`config.mk`:
```
export PLATFORM = ihp-sg13g2
export DESIGN_NAME = uart_alu_if
export DESIGN_NICKNAME = d
export VERILOG_FILES = /design/src/rtl/uart_alu_if.sv
export SDC_FILE = /design/constraint.sdc
export NUM_CORES = 1
export LEC_CHECK = 0
export ABC_AREA = 1
export ABC_CLOCK_PERIOD_IN_PS = 2300
export BUFFER_PORTS_ARGS = -buffer_cell sg13g2_buf_4
export CAP_MARGIN = 40
export CELL_PAD_IN_SITES_DETAIL_PLACEMENT = 0
export CELL_PAD_IN_SITES_GLOBAL_PLACEMENT = 2
export CORE_MARGIN = 25
export CORE_UTILIZATION = 37
export DETAILED_ROUTE_END_ITERATION = 16
export GPL_TIMING_DRIVEN = 0
export PLACE_DENSITY_LB_ADDON = 0.05
export SLEW_MARGIN = 30
export SYNTH_ARGS = -nofsm -noshare
export SYNTH_HDL_FRONTEND = slang
export SYNTH_SLANG_ARGS = --single-unit
```
`constraint.sdc`:
```
create_clock -name i_clock -period 2.3 [get_ports i_clock]
set_clock_uncertainty 0.05 [all_clocks]
set_input_delay 0.23 -clock i_clock [delete_from_list [all_inputs] [get_ports i_clock]]
set_output_delay 0.23 -clock i_clock [all_outputs]
set_load 0.05 [all_outputs]
```
`src/rtl/uart_alu_if.sv`:
```
// uart_alu_if
//   Bridges a byte-oriented UART to a combinational ALU. Three received bytes
//   form one frame: operand A, operand B, opcode. After the opcode arrives the
//   ALU result is captured and handed to the UART transmitter. Invalid opcodes
//   and stalled frames are reported with a one-cycle error pulse.
//
// Ports
//   i_clock       single clock, rising edge
//   i_reset       asynchronous, active-high reset
//   i_rx_done     receiver done level (held high for many cycles per byte)
//   i_rx_data     received byte, valid while i_rx_done is high
//   i_alu_result  combinational ALU result for o_data_a/o_data_b/o_opcode
//   i_tx_busy     transmitter busy
//   o_data_a      registered operand A
//   o_data_b      registered operand B
//   o_opcode      registered opcode (low OPCODE_WIDTH bits of the opcode byte)
//   o_tx_start    one-cycle transmit request
//   o_tx_data     byte to transmit
//   o_error       one-cycle pulse on invalid opcode or inter-byte timeout
//   o_state       one-hot FSM state, for observation only
//
// Handshakes
//   Receive: a byte is taken on the rising edge of i_rx_done (registered value
//   0, current value 1); a level held high counts once. Transmit: o_tx_start
//   is issued only in a cycle where i_tx_busy was sampled low; the transfer is
//   considered finished once i_tx_busy has been seen high and then low again.
module uart_alu_if #(
  parameter int DATA_WIDTH     = 8,
  parameter int OPCODE_WIDTH   = 6,
  parameter int TIMEOUT_CYCLES = 50000
) (
  input  logic                    i_clock,
  input  logic                    i_reset,
  input  logic                    i_rx_done,
  input  logic [DATA_WIDTH-1:0]   i_rx_data,
  input  logic [DATA_WIDTH-1:0]   i_alu_result,
  input  logic                    i_tx_busy,
  output logic [DATA_WIDTH-1:0]   o_data_a,
  output logic [DATA_WIDTH-1:0]   o_data_b,
  output logic [OPCODE_WIDTH-1:0] o_opcode,
  output logic                    o_tx_start,
  output logic [DATA_WIDTH-1:0]   o_tx_data,
  output logic                    o_error,
  output logic [5:0]              o_state
);

  localparam int CNT_W = $clog2(TIMEOUT_CYCLES + 1);
  localparam logic [CNT_W-1:0] CNT_MAX = CNT_W'(TIMEOUT_CYCLES);

  localparam logic [5:0] S_WAIT_A  = 6'b000001;
  localparam logic [5:0] S_WAIT_B  = 6'b000010;
  localparam logic [5:0] S_WAIT_OP = 6'b000100;
  localparam logic [5:0] S_COMPUTE = 6'b001000;
  localparam logic [5:0] S_SEND    = 6'b010000;
  localparam logic [5:0] S_WAIT_TX = 6'b100000;

  localparam logic [OPCODE_WIDTH-1:0] OP_ADD = OPCODE_WIDTH'(6'b100000);
  localparam logic [OPCODE_WIDTH-1:0] OP_SUB = OPCODE_WIDTH'(6'b100010);
  localparam logic [OPCODE_WIDTH-1:0] OP_AND = OPCODE_WIDTH'(6'b100100);
  localparam logic [OPCODE_WIDTH-1:0] OP_OR  = OPCODE_WIDTH'(6'b100101);
  localparam logic [OPCODE_WIDTH-1:0] OP_XOR = OPCODE_WIDTH'(6'b100110);
  localparam logic [OPCODE_WIDTH-1:0] OP_NOR = OPCODE_WIDTH'(6'b100111);
  localparam logic [OPCODE_WIDTH-1:0] OP_SRA = OPCODE_WIDTH'(6'b000011);
  localparam logic [OPCODE_WIDTH-1:0] OP_SRL = OPCODE_WIDTH'(6'b000010);

  logic [5:0]       state;
  logic             rx_done_q;
  logic             accept;
  logic [CNT_W-1:0] to_cnt;     // inter-byte idle counter (WAIT_B / WAIT_OP)
  logic [CNT_W-1:0] tx_cnt;     // wait for transmitter to pick up the byte
  logic             busy_seen;  // transmitter has gone busy since o_tx_start

  function automatic logic opcode_valid(input logic [OPCODE_WIDTH-1:0] op);
    case (op)
      OP_ADD, OP_SUB, OP_AND, OP_OR, OP_XOR, OP_NOR, OP_SRA, OP_SRL:
        opcode_valid = 1'b1;
      default:
        opcode_valid = 1'b0;
    endcase
  endfunction

  assign accept  = i_rx_done & ~rx_done_q;
  assign o_state = state;

  always_ff @(posedge i_clock or posedge i_reset) begin
    if (i_reset) begin
      state      <= S_WAIT_A;
      rx_done_q  <= 1'b0;
      to_cnt     <= '0;
      tx_cnt     <= '0;
      busy_seen  <= 1'b0;
      o_data_a   <= '0;
      o_data_b   <= '0;
      o_opcode   <= '0;
      o_tx_data  <= '0;
      o_tx_start <= 1'b0;
      o_error    <= 1'b0;
    end else begin
      // The edge detector always tracks i_rx_done, so bytes that arrive while
      // the frame is being computed or sent are swallowed, not replayed.
      rx_done_q  <= i_rx_done;
      o_tx_start <= 1'b0;
      o_error    <= 1'b0;
      to_cnt     <= '0;
      tx_cnt     <= '0;
      busy_seen  <= 1'b0;

      case (state)
        S_WAIT_A: begin
          if (accept) begin
            o_data_a <= i_rx_data;
            state    <= S_WAIT_B;
          end
        end

        S_WAIT_B: begin
          if (accept) begin
            o_data_b <= i_rx_data;
            state    <= S_WAIT_OP;
          end else if (to_cnt == CNT_MAX) begin
            o_error <= 1'b1;
            state   <= S_WAIT_A;
          end else begin
            to_cnt <= to_cnt + 1'b1;
          end
        end

        S_WAIT_OP: begin
          if (accept) begin
            o_opcode <= i_rx_data[OPCODE_WIDTH-1:0];
            state    <= S_COMPUTE;
          end else if (to_cnt == CNT_MAX) begin
            o_error <= 1'b1;
            state   <= S_WAIT_A;
          end else begin
            to_cnt <= to_cnt + 1'b1;
          end
        end

        // Operands and opcode are already registered, so the ALU result is
        // stable in this cycle.
        S_COMPUTE: begin
          if (opcode_valid(o_opcode)) begin
            o_tx_data <= i_alu_result;
            state     <= S_SEND;
          end else begin
            o_error <= 1'b1;
            state   <= S_WAIT_A;
          end
        end

        S_SEND: begin
          if (!i_tx_busy) begin
            o_tx_start <= 1'b1;
            state      <= S_WAIT_TX;
          end
        end

        // Completion is busy-then-idle; if the transmitter never reacts, give
        // up quietly after TIMEOUT_CYCLES so the link does not lock up.
        S_WAIT_TX: begin
          tx_cnt    <= tx_cnt + 1'b1;
          busy_seen <= busy_seen | i_tx_busy;
          if (busy_seen && !i_tx_busy) begin
            state <= S_WAIT_A;
          end else if (!busy_seen && !i_tx_busy && tx_cnt == CNT_MAX) begin
            state <= S_WAIT_A;
          end
        end

        default: state <= S_WAIT_A;
      endcase
    end
  end

endmodule

```
; Yosys cells after proc, flatten, opt, wreduce, memory -nomap -nowiden
; Index checks and enable logic that the tools add are counted.
[word_totals]
regBits = 72
latchBits = 0
ramBits = 0
rom_bits = 0
in_bits = 20
out_inout_bits = 38
elab_cells = 69
mem_count = 0
[classes]
addsub = 2
multipliers = 0
div = 0
magnitude_cmp = 0
eq_ne = 19
n_shift = 0
mux = 22
n_bitwise = 3
n_reduce_logical = 12
[ops]
columns = op, n
row1 = 2-to-1 mux 16 bit, 4
row2 = "== test 6 bit, second input constant", 7
row3 = 2-to-1 mux 6 bit, 7
row4 = one-hot mux 6 bit (6 select lines), 1
row5 = "adder 16 x 1 -> 16 bit, second input constant", 2
row6 = "== test 16 bit, second input constant", 2
row7 = "== test 6 x 2 -> 1 bit, second input constant", 3
row8 = 2-to-1 mux 1 bit, 8
row9 = AND reduction 2 bit, 4
row10 = OR reduction 8 bit, 1
row11 = "== test 6 x 1 -> 1 bit, second input constant", 1
row12 = "== test 6 x 3 -> 1 bit, second input constant", 1
row13 = "== test 6 x 4 -> 1 bit, second input constant", 1
row14 = "== test 6 x 5 -> 1 bit, second input constant", 1
row15 = 2-to-1 mux 5 bit, 1
row16 = "inequality test 2 bit, second input constant", 2
row17 = logical AND 1 bit, 3
row18 = "inequality test 3 bit, second input constant", 1
row19 = AND reduction 3 bit, 1
row20 = logical NOT 1 bit, 2
row21 = one-hot mux 1 bit (2 select lines), 1
row22 = OR reduction 2 bit, 1
row23 = AND 1 bit, 1
row24 = NOT 1 bit, 1
row25 = OR 1 bit, 1

; Logic depth before layout (Yosys ltp)
; Gate-level depths: netlist of run 1.
[depth]
ltp_word = 6
ltp_mapped = 10

; Worst setup path before layout of run 1
; Ideal clock, no wire load.
[synth_timing]
kind = register to register
from = reg tx_cnt[0]
to = reg tx_cnt[15]
t_arrival_ns = 1.187
t_required_ns = 2.130
setup_slack_ns = 0.943
path_stages_with_launch = 10
cell_sequence = dfrbpq_1 nand2_2 nor3_2 nand4_1 nor3_2 nand4_1 nor3_2 and2_1 nor2_2 nor2_2
[synth_via]
elab_chain_len = 2
[synth_lines]
columns = item, line_no
row1 = start: declaration, 70  ; logic [CNT_W-1:0] tx_cnt;
row2 = start signal: assignment, 162  ; tx_cnt <= tx_cnt + 1'b1;
row3 = adder 16 x 1 -> 16 bit, 162
row4 = 2-to-1 mux 16 bit, 108  ; case (state)
; Every way passes these cells.
; A chain may end at the register's enable or synchronous reset.

==> results of run 1 <==
[tightest hold or removal path, cell delays in order]
cell     delay (ns)
buf_4          0.06
inv_1          0.04
o21ai_1        0.06
[cell type report]
class	count	share of cell area, %
multi-input combinational	206	25.8
buffer	5	0.531
clock buffer	17	5.47
timing repair buffer	80	14.5
clock inverter	8	0.607
sequential	72	49.2
inverter	51	3.95
[worst max path at each step]
stage / endpoint / cells after the start / slack (ns)
5_1_grt: o_data_b[7] / 9 / 0.11
2_1_floorplan: busy_seen / 1 / 0.56
3_3_place_gp: to_cnt[1] / 2 / -0.08
6_report: o_data_b[7] / 9 / 0.40
3_5_place_dp: o_data_b[7] / 9 / 0.33
4_1_cts: o_data_b[7] / 9 / 0.32
[logic make-up after synthesis]
group	after synthesis	synth area share, %
mux	8	2.55
buf+inv	56	5.64
compound gates	31	4.94
simple gates	167	24.9
flops	72	61.9
[sequential cells by signal, indices dropped and copies added (netlist names)]
name        count
to_cnt         16
o_tx_data       8
rx_done_q       1
o_tx_start      1
o_state         6
busy_seen       1
o_error         1
tx_cnt         16
o_opcode        6
o_data_a        8
o_data_b        8
[through the flow]
stage	cell area [um^2]	total power (W)	hold slack, ns	instances	util (%)
after floorplan	5700	0.00262	0.208	334	-
after global placement	6520	0.00299	0.222	391	43.7
after global routing	7170	0.00402	0.000337	439	48.1
after CTS	7120	0.00388	0.00605	436	47.7
after detailed placement	6650	0.00300	0.227	409	44.6
final	7170	0.00384	0.0371	439	48.1
[cells in the mapped netlist]
library cell   n
inv_4          1
nand4_1        8
nand3_1        8
nand2_1       38
mux2_1         8
nor2_2         2
and3_1         1
and2_1         1
nor4_1         6
nor2b_1        1
a21oi_1        9
nor3_1        30
nand2_2        2
o21ai_1       22
buf_1          4
dfrbpq_1      72
inv_1         50
nor2_1        58
nand2b_1       6
nor3_2         6
buf_2          1
[metal layers]
| metal | share of wire (%) | routed length, um | vias up |
|---|---|---|---|
| Metal1 | - | - | 1359 |
| Metal5 | 0 | 0 | - |
| Metal2 | 53 | 5840 | 1109 |
| Metal3 | 47 | 5130 | 12 |
| Metal4 | 0.53 | 58 | 0 |
[what timing repair did]
action / in CTS / in global routing
endpoints found under the setup margin: 0 / 0
hold endpoints to repair: 2 / 3
hold buffers: 2 / 3
[power groups by stage]
| stage | Clock, W | Combinational (W) | Sequential (W) |
|---|---|---|---|
| 2_1_floorplan | 0 | 0.000219 | 0.00240 |
| 3_3_place_gp | 0 | 0.000895 | 0.00209 |
| 3_5_place_dp | 0 | 0.000908 | 0.00209 |
| 4_1_cts | 0.000900 | 0.000909 | 0.00207 |
| 5_1_grt | 0.000958 | 0.000967 | 0.00209 |
| 6_report | 0.000879 | 0.000890 | 0.00207 |
==> results.ini, run 1 <==
[outcome]
status = finished with violations
violations = max-fanout violations

[cts]
clk_pin_slew_ns = 0.03
cts_tree = built
postCtsResizedCells = 0
clock-sinks = 72
insertion_delay_ns = 0.33
cts-root-buf = buf_4
htree_num_levels = 4
postCtsSetupRepairBufs = 0
cts_buffer_depth = 2
cts_made_buffers = 17

[worst_setup_path]
slowest_delay_ns = 0.35
r2r-end = o_data_b[7]
cp_top_family = simple AND/OR/NAND/NOR gates
timing.rr.start = to_cnt[10]
cp-end-kind = flip-flop
rrSetupSlack_ns = 0.40
crit_slowest_cell = nor4_1
setup.worst_path.start = to_cnt[10]
reg2regPathDepth = 9
crit_arrival_ns = 2.05
cp-start-kind = flip-flop
crit_fanout = 8
crit_chain = nor4_1 -> nand4_1 -> nor4_1 -> o21ai_1 -> nand2_1 -> buf_2 -> buf_1 -> nand2_1 -> o21ai_1
critical_path_buf_inv_count = 2
critPathKind = flip-flop to flip-flop
crit_required_ns = 2.45

[drt]
drtAntennaViolNets = 0
dr.pass1.iters = 4
drc_errors = 0
dr_total_vias = 2480
drt_iter0_markers = 124
routed_wl_mm = 11.0
avgViaCountPerCell = 5.65
wl_per_cell_um = 25.1

[power]
leakage_nw = 524
intPower_w = 0.00283
pwr-share-seq_pct = 53.9
vdd_drop_max_mv = 17.0
switching_power_w = 0.00101
swShare_pct = 26.2
powerDensity_nw_per_um2 = 536
power_frac_comb_pct = 23.2
pwr-share-clk_pct = 22.9

[logic_synthesis]
synth.top_cell.area_share_pct = 61.9
yosys.area.top_type = dfrbpq_1
post_synth.cell_area_avg_um2 = 17.1
ys_types = 21
ys_seq_area_share_pct = 61.9
synthCells = 334
syn-num-nets = 354
synth_area_um2 = 5700
yosys-top-cells-area = dfrbpq_1 (62%), nor2_1 (7.4%), nand2_1 (4.8%)
ys_ff_latch = 72
synth_warnings = 1

[floorplan]
initial_core_util_pct = 38.2
core-area_um2 = 14900
die_area_um2 = 30300
rows = 32
fp.dieW_um = 174
taps = 0
die_h_um = 174
io_pins = 58

[sta]
rsz0062_at_grt = no
setup_ws_ns = 0.401
finalSetupViolCount = 0
setup_tns_ns = 0
slew_headroom_pct = 84.3
post-route-period-util_pct = 82.6
worstMarginPinSlew_ns = 0.393
hold_violations = 0
slew_viol_final = 0
period_needed_ns = 1.90
fmax_ghz = 0.527
drv_fanout = 1

[layout]
drive_gt1_share_pct = 19.6
multi_input_area_um2 = 1850
seq_area_um2 = 3530
final_cell_mix = dfrbpq_1 (72), inv_1 (58), nor2_1 (58), buf_4 (58), nand2_1 (38)
mostFrequentLayoutCell = dfrbpq_1
areaGrowthSynthToFinish_pct = 25.9
final_net_count = 453
nFillCells = 889
antenna_cells = 0

[global_routing]
metal2_usage_pct = 12.5
antenna_found_initial = 0
grt_pass1_wl_mm = 18.0
grt-ovfl-total = 0
use_metal3_pct = 9.04
grt_util_all_layers_pct = 5.30
grt_max_degree = 17
busiest_layer = Metal2
use_metal4_pct = 0
grt_pass1_vias = 2766

[placed_design]
place_ws_ns = 0.328
hpwl_mm = 8.57
port_buffers = 57
place_congestion = 0.485

[run]
drv_cap = 0

[worst_hold_path]
whs_path_depth = 3
hp-class = input port to flip-flop
min_to = o_data_a[6]
min_from = i_rx_data[6]

No activity file was read; power rests on OpenSTA's default activity.
==> inputs of run 2 (changes only) <==
--- a/config.mk
+++ b/config.mk
@@ -6,13 +6,13 @@
 export NUM_CORES = 1
 export LEC_CHECK = 0
 export ABC_AREA = 1
-export ABC_CLOCK_PERIOD_IN_PS = 2300
+export ABC_CLOCK_PERIOD_IN_PS = 1700
 export BUFFER_PORTS_ARGS = -buffer_cell sg13g2_buf_4
 export CAP_MARGIN = 40
 export CELL_PAD_IN_SITES_DETAIL_PLACEMENT = 0
 export CELL_PAD_IN_SITES_GLOBAL_PLACEMENT = 2
 export CORE_MARGIN = 25
-export CORE_UTILIZATION = 37
+export CORE_UTILIZATION = 33
 export DETAILED_ROUTE_END_ITERATION = 16
 export GPL_TIMING_DRIVEN = 0
 export PLACE_DENSITY_LB_ADDON = 0.05
==> constraint.sdc (replaced) <==
create_clock -name i_clock -period 1.7 [get_ports i_clock]
set_clock_uncertainty 0.05 [all_clocks]
set_input_delay 0.17 -clock i_clock [delete_from_list [all_inputs] [get_ports i_clock]]
set_output_delay 0.17 -clock i_clock [all_outputs]
set_load 0.05 [all_outputs]
==> results.ini, run 2 (synthesis results as in run 1) <==
[outcome]
status = finished with violations
violations = max-fanout violations

[layout]
fin_cells = 459
final_util_pct = 44.5
nFillCells = 1028
areaGrowthSynthToFinish_pct = 31.2
drive_gt1_share_pct = 21.1
reg_top3 = to_cnt (16), tx_cnt (16)
seq_area_um2 = 3530
final_cell_mix = dfrbpq_1 (72), nor2_1 (58), buf_4 (58)
mostFrequentLayoutCell = dfrbpq_1
antenna_cells = 0
final_net_count = 473
multi_input_area_um2 = 1910
fin_area_um2 = 7470

[worst_setup_path]
crit_arrival_ns = 1.72
cp-end-kind = flip-flop
critPathKind = flip-flop to flip-flop
crit_required_ns = 1.86
crit_fanout = 4
cp-start-kind = flip-flop

[cts]
cts-root-buf = buf_4
cts_made_buffers = 17
cts_buffer_depth = 2
clock-sinks = 72
insertion_delay_ns = 0.33
cts_tree = built
htree_num_levels = 4
clk_pin_slew_ns = 0.03

[floorplan]
io_pins = 58
initial_core_util_pct = 33.9
rows = 34
fp.dieW_um = 181
die_area_um2 = 32900
die_h_um = 181
core-area_um2 = 16800
taps = 0

[sta]
period_needed_ns = 1.56
worstMarginPinSlew_ns = 0.243
fmax_ghz = 0.642
setup_tns_ns = 0
slew_headroom_pct = 90.3
post-route-period-util_pct = 91.6
finalSetupViolCount = 0
drv_fanout = 1
setup_ws_ns = 0.143
slew_viol_final = 0
hold_violations = 0

[drt]
avgViaCountPerCell = 5.48
dr.pass1.iters = 4
drtAntennaViolNets = 0
wl_per_cell_um = 25.1
drt_iter0_markers = 78
dr_total_vias = 2515
drc_errors = 0
routed_wl_mm = 11.5

[power]
vdd_drop_max_mv = 5.11
powerDensity_nw_per_um2 = 701
leakage_nw = 622

[global_routing]
grt_pass1_wl_mm = 18.2
grt_util_all_layers_pct = 4.94
grt_max_degree = 17
antenna_found_initial = 0
grt-ovfl-total = 0
grt_pass1_vias = 2766

[run]
drv_cap = 0

[placed_design]
place_inst = 409
hpwl_mm = 8.84
place_area_um2 = 6650
place_congestion = 0.485
port_buffers = 57
place_ws_ns = -0.322

[worst_hold_path]
hp-class = input port to flip-flop

-- run 2: cell count changes in the layout (fill, tap and decap cells not counted), moves of 2 or more --
cell           previous run  this run
dlygate4sd3_1             5        15
buf_1                    22        29
nor4_1                    6         2
nor4_2                    0         4
buf_2                     1         4
nand2_1                  38        36
nand2_2                   2         4
-- run 2: path summary, 6_finish.rpt --
path                              start      endpoint  slack (ns)  cells past startpoint
min in group asynchronous       i_reset     tx_cnt[6]        0.16                      3
max in group asynchronous       i_reset  o_tx_data[0]        0.84                      5
min                        i_rx_data[1]   o_opcode[1]        0.02                      3
min reg2reg                   tx_cnt[0]     tx_cnt[0]        0.23                      1
max                           tx_cnt[0]    tx_cnt[15]        0.14                     10
max reg2reg                   tx_cnt[0]    tx_cnt[15]        0.14                     10
-- run 2: critical path: stages (launching register included) --
cell and delay (ns):
dfrbpq_1 0.20, nand2_2 0.08, nor3_2 0.13, nand4_1 0.19, nor3_2 0.18, nand4_1 0.14
buf_2 0.11, nor3_2 0.12, and2_1 0.14, nor2_2 0.04, nor2_2 0.05
-- run 2: report_power, final --
part / total [W] / internal (W) / switching [W]
Combinational: 0.00124 / 0.000451 / 0.000785
Clock: 0.00120 / 0.000722 / 0.000472
Sequential: 0.00281 / 0.00268 / 0.000126
-- run 2: per-stage QoR --
stage | total power [W] | hold WS [ns]
6_report | 0.00524 | 0.0153
5_1_grt | 0.00547 | 0.0134
4_1_cts | 0.00530 | 0.00314
3_5_place_dp | 0.00406 | 0.217
3_3_place_gp | 0.00405 | 0.216
2_1_floorplan | 0.00354 | 0.152
-- run 2: layout make-up --
| class | count | share of cell area, % |
|---|---|---|
| repair buffers | 100 | 17.1 |
| multi-input cells | 206 | 25.5 |
| flip-flops and latches | 72 | 47.2 |
| clock buffers | 17 | 5.25 |
| inverters | 51 | 3.81 |
| plain buffers | 5 | 0.510 |
| clock inverters | 8 | 0.583 |
-- run 2: repair_timing --
action,in CTS,in global routing
setup endpoints to repair,15,29
gates resized for setup,5,5
hold buffers,14,1
setup buffers,2,8
hold endpoints to repair,20,1
pin swaps,2,6
-- run 2: per-layer routing --
| layer | part of all wire, % | track usage (%) | up-vias | wire length [um] |
|---|---|---|---|---|
| Metal1 | - | - | 1388 | - |
| Metal2 | 51 | 11.5 | 1112 | 5880 |
| Metal3 | 48 | 8.55 | 15 | 5560 |
| Metal4 | 0.69 | 0 | 0 | 79 |
| Metal5 | 0 | 0 | - | 0 |
==> inputs of run 3 (changes only) <==
--- a/config.mk
+++ b/config.mk
@@ -12,7 +12,8 @@
 export CELL_PAD_IN_SITES_DETAIL_PLACEMENT = 0
 export CELL_PAD_IN_SITES_GLOBAL_PLACEMENT = 2
 export CORE_MARGIN = 25
-export CORE_UTILIZATION = 33
+export CORE_UTILIZATION = 34
+export CTS_BUF_LIST = sg13g2_buf_4 sg13g2_buf_8
 export DETAILED_ROUTE_END_ITERATION = 16
 export GPL_TIMING_DRIVEN = 0
 export PLACE_DENSITY_LB_ADDON = 0.05
==> results.ini, run 3 (synthesis results as in run 1) <==
[outcome]
status = finished with violations
violations = max-fanout violations

[drt]
wl_metal4_um = 28
drtAntennaViolNets = 0
avgViaCountPerCell = 5.54
dr.pass1.iters = 4
route.metal3.wl_mm = 5.26
wl_metal2_mm = 6.13
wl_per_cell_um = 25.0
dr_total_vias = 2533
drc_errors = 0
routed_wl_mm = 11.4
drt_iter0_markers = 66

[floorplan]
rows = 33
io_pins = 58
die_h_um = 179
fp.dieW_um = 179
initial_core_util_pct = 35.5
taps = 0
core-area_um2 = 16000
die_area_um2 = 32200

[worst_setup_path]
timing.rr.start = tx_cnt[0]
crit_required_ns = 1.86
setup.worst_path.start = tx_cnt[0]
crit_chain = nand2_2 -> nor3_2 -> nand4_1 -> buf_4 -> nor3_2 -> nand4_1 -> nor3_2 -> and2_1 -> nor2_2 -> nor2_2
crit_slowest_cell = dfrbpq_1
critical_path_buf_inv_count = 1
cp-end-kind = flip-flop
cp-start-kind = flip-flop
critPathKind = flip-flop to flip-flop
rrSetupSlack_ns = 0.14
crit_arrival_ns = 1.73
cpMostUsedCell = nor3_2
crit_fanout = 4
slowest_delay_ns = 0.21
cp_top_family = simple AND/OR/NAND/NOR gates

[placed_design]
place_congestion = 0.496
port_buffers = 57
hpwl_mm = 8.76
place_area_um2 = 6650

[worst_hold_path]
hp-class = input port to asynchronous set/reset pin

[layout]
drive_gt1_share_pct = 21.4
mostFrequentLayoutCell = dfrbpq_1
reg_top3 = to_cnt (16), tx_cnt (16)
final_cell_mix = dfrbpq_1 (72), buf_4 (59), nor2_1 (58)
antenna_cells = 0
fin_area_um2 = 7490
final_net_count = 471
areaGrowthSynthToFinish_pct = 31.5

[power]
powerDensity_nw_per_um2 = 699
leakage_nw = 573
total_power_w = 0.00524
vdd_drop_max_mv = 5.58

[sta]
slew_viol_final = 0
period_needed_ns = 1.56
fmax_ghz = 0.640
hold_violations = 0
worstMarginPinSlew_ns = 0.266
post-route-period-util_pct = 92.0
finalSetupViolCount = 0
drv_fanout = 1
slew_headroom_pct = 89.4

[global_routing]
antenna_found_initial = 0
grt-ovfl-total = 0
grt_pass1_vias = 2735
grt_util_all_layers_pct = 5.11
grt_pass1_wl_mm = 17.9
grt_max_degree = 17

[cts]
cts_made_buffers = 17
insertion_delay_ns = 0.33
cts_tree = built
cts_buffer_depth = 2
htree_num_levels = 4
clk_pin_slew_ns = 0.03
clock-sinks = 72
cts-root-buf = buf_4

[run]
drv_cap = 0

## run 3: cell count changes in the layout (fill, tap and decap cells not counted)
| cell | delta |
|---|---|
| buf_1 | -6 |
| buf_4 | +1 |
| dlygate4sd3_1 | +3 |
## run 3: area by class of cell
type,instances,area (um^2)
inverters,51,285
flip-flops and latches,72,3530
fillers,978,8550
multi-input cells,206,1910
repair buffers,98,1300
plain buffers,5,38.1
clock inverters,8,43.5
clock buffers,17,392
## run 3: worst register-to-register path: cells and delay by family (launching register included)
family	cells	stage delay, ns
buf+inv	1	0.11
simple gates	9	1.07
flops	1	0.21
## run 3: power by group
group / switching, W / internal (W)
clock: 0.000464 / 0.000723
combinational: 0.000794 / 0.000450
sequential: 0.000125 / 0.00268
## run 3: timing repair
action | CTS | global route
resized for setup | 3 | 6
endpoints found under the hold margin | 28 | 0
cloned | 0 | 0
hold buffers | 18 | 0
pin swaps | 1 | 4
endpoints found under the setup margin | 9 | 25
setup buffers | 1 | 4
## run 3: per-layer routing
metal | up-vias | global-route usage (%) | part of all wire, %
Metal5 | - | 0 | 0
Metal4 | 0 | 0 | 0.25
Metal3 | 10 | 8.44 | 46
Metal2 | 1136 | 12.4 | 54
Metal1 | 1387 | - | -
## run 3: through the flow
step	util (%)	worst slack [ns]	cells	setup TNS [ns]	hold slack, ns
2_1_floorplan	-	0.0177	334	0	0.152
3_3_place_gp	40.6	-0.614	391	-44.03	0.216
3_5_place_dp	41.5	-0.278	409	-1.65	0.217
4_1_cts	46.2	0.0418	453	0	0.117
5_1_grt	46.7	-0.0126	457	-0.0126	0.120
6_report	46.7	0.136	457	0	0.119
## run 3: worst paths after layout
check | to | depth (start not counted)
setup / recovery | tx_cnt[15] | 10
hold / removal | tx_cnt[2] | 3
setup reg to reg | tx_cnt[15] | 10
hold reg to reg | to_cnt[0] | 1
max in group asynchronous | o_data_b[1] | 6
min in group i_clock | to_cnt[0] | 1
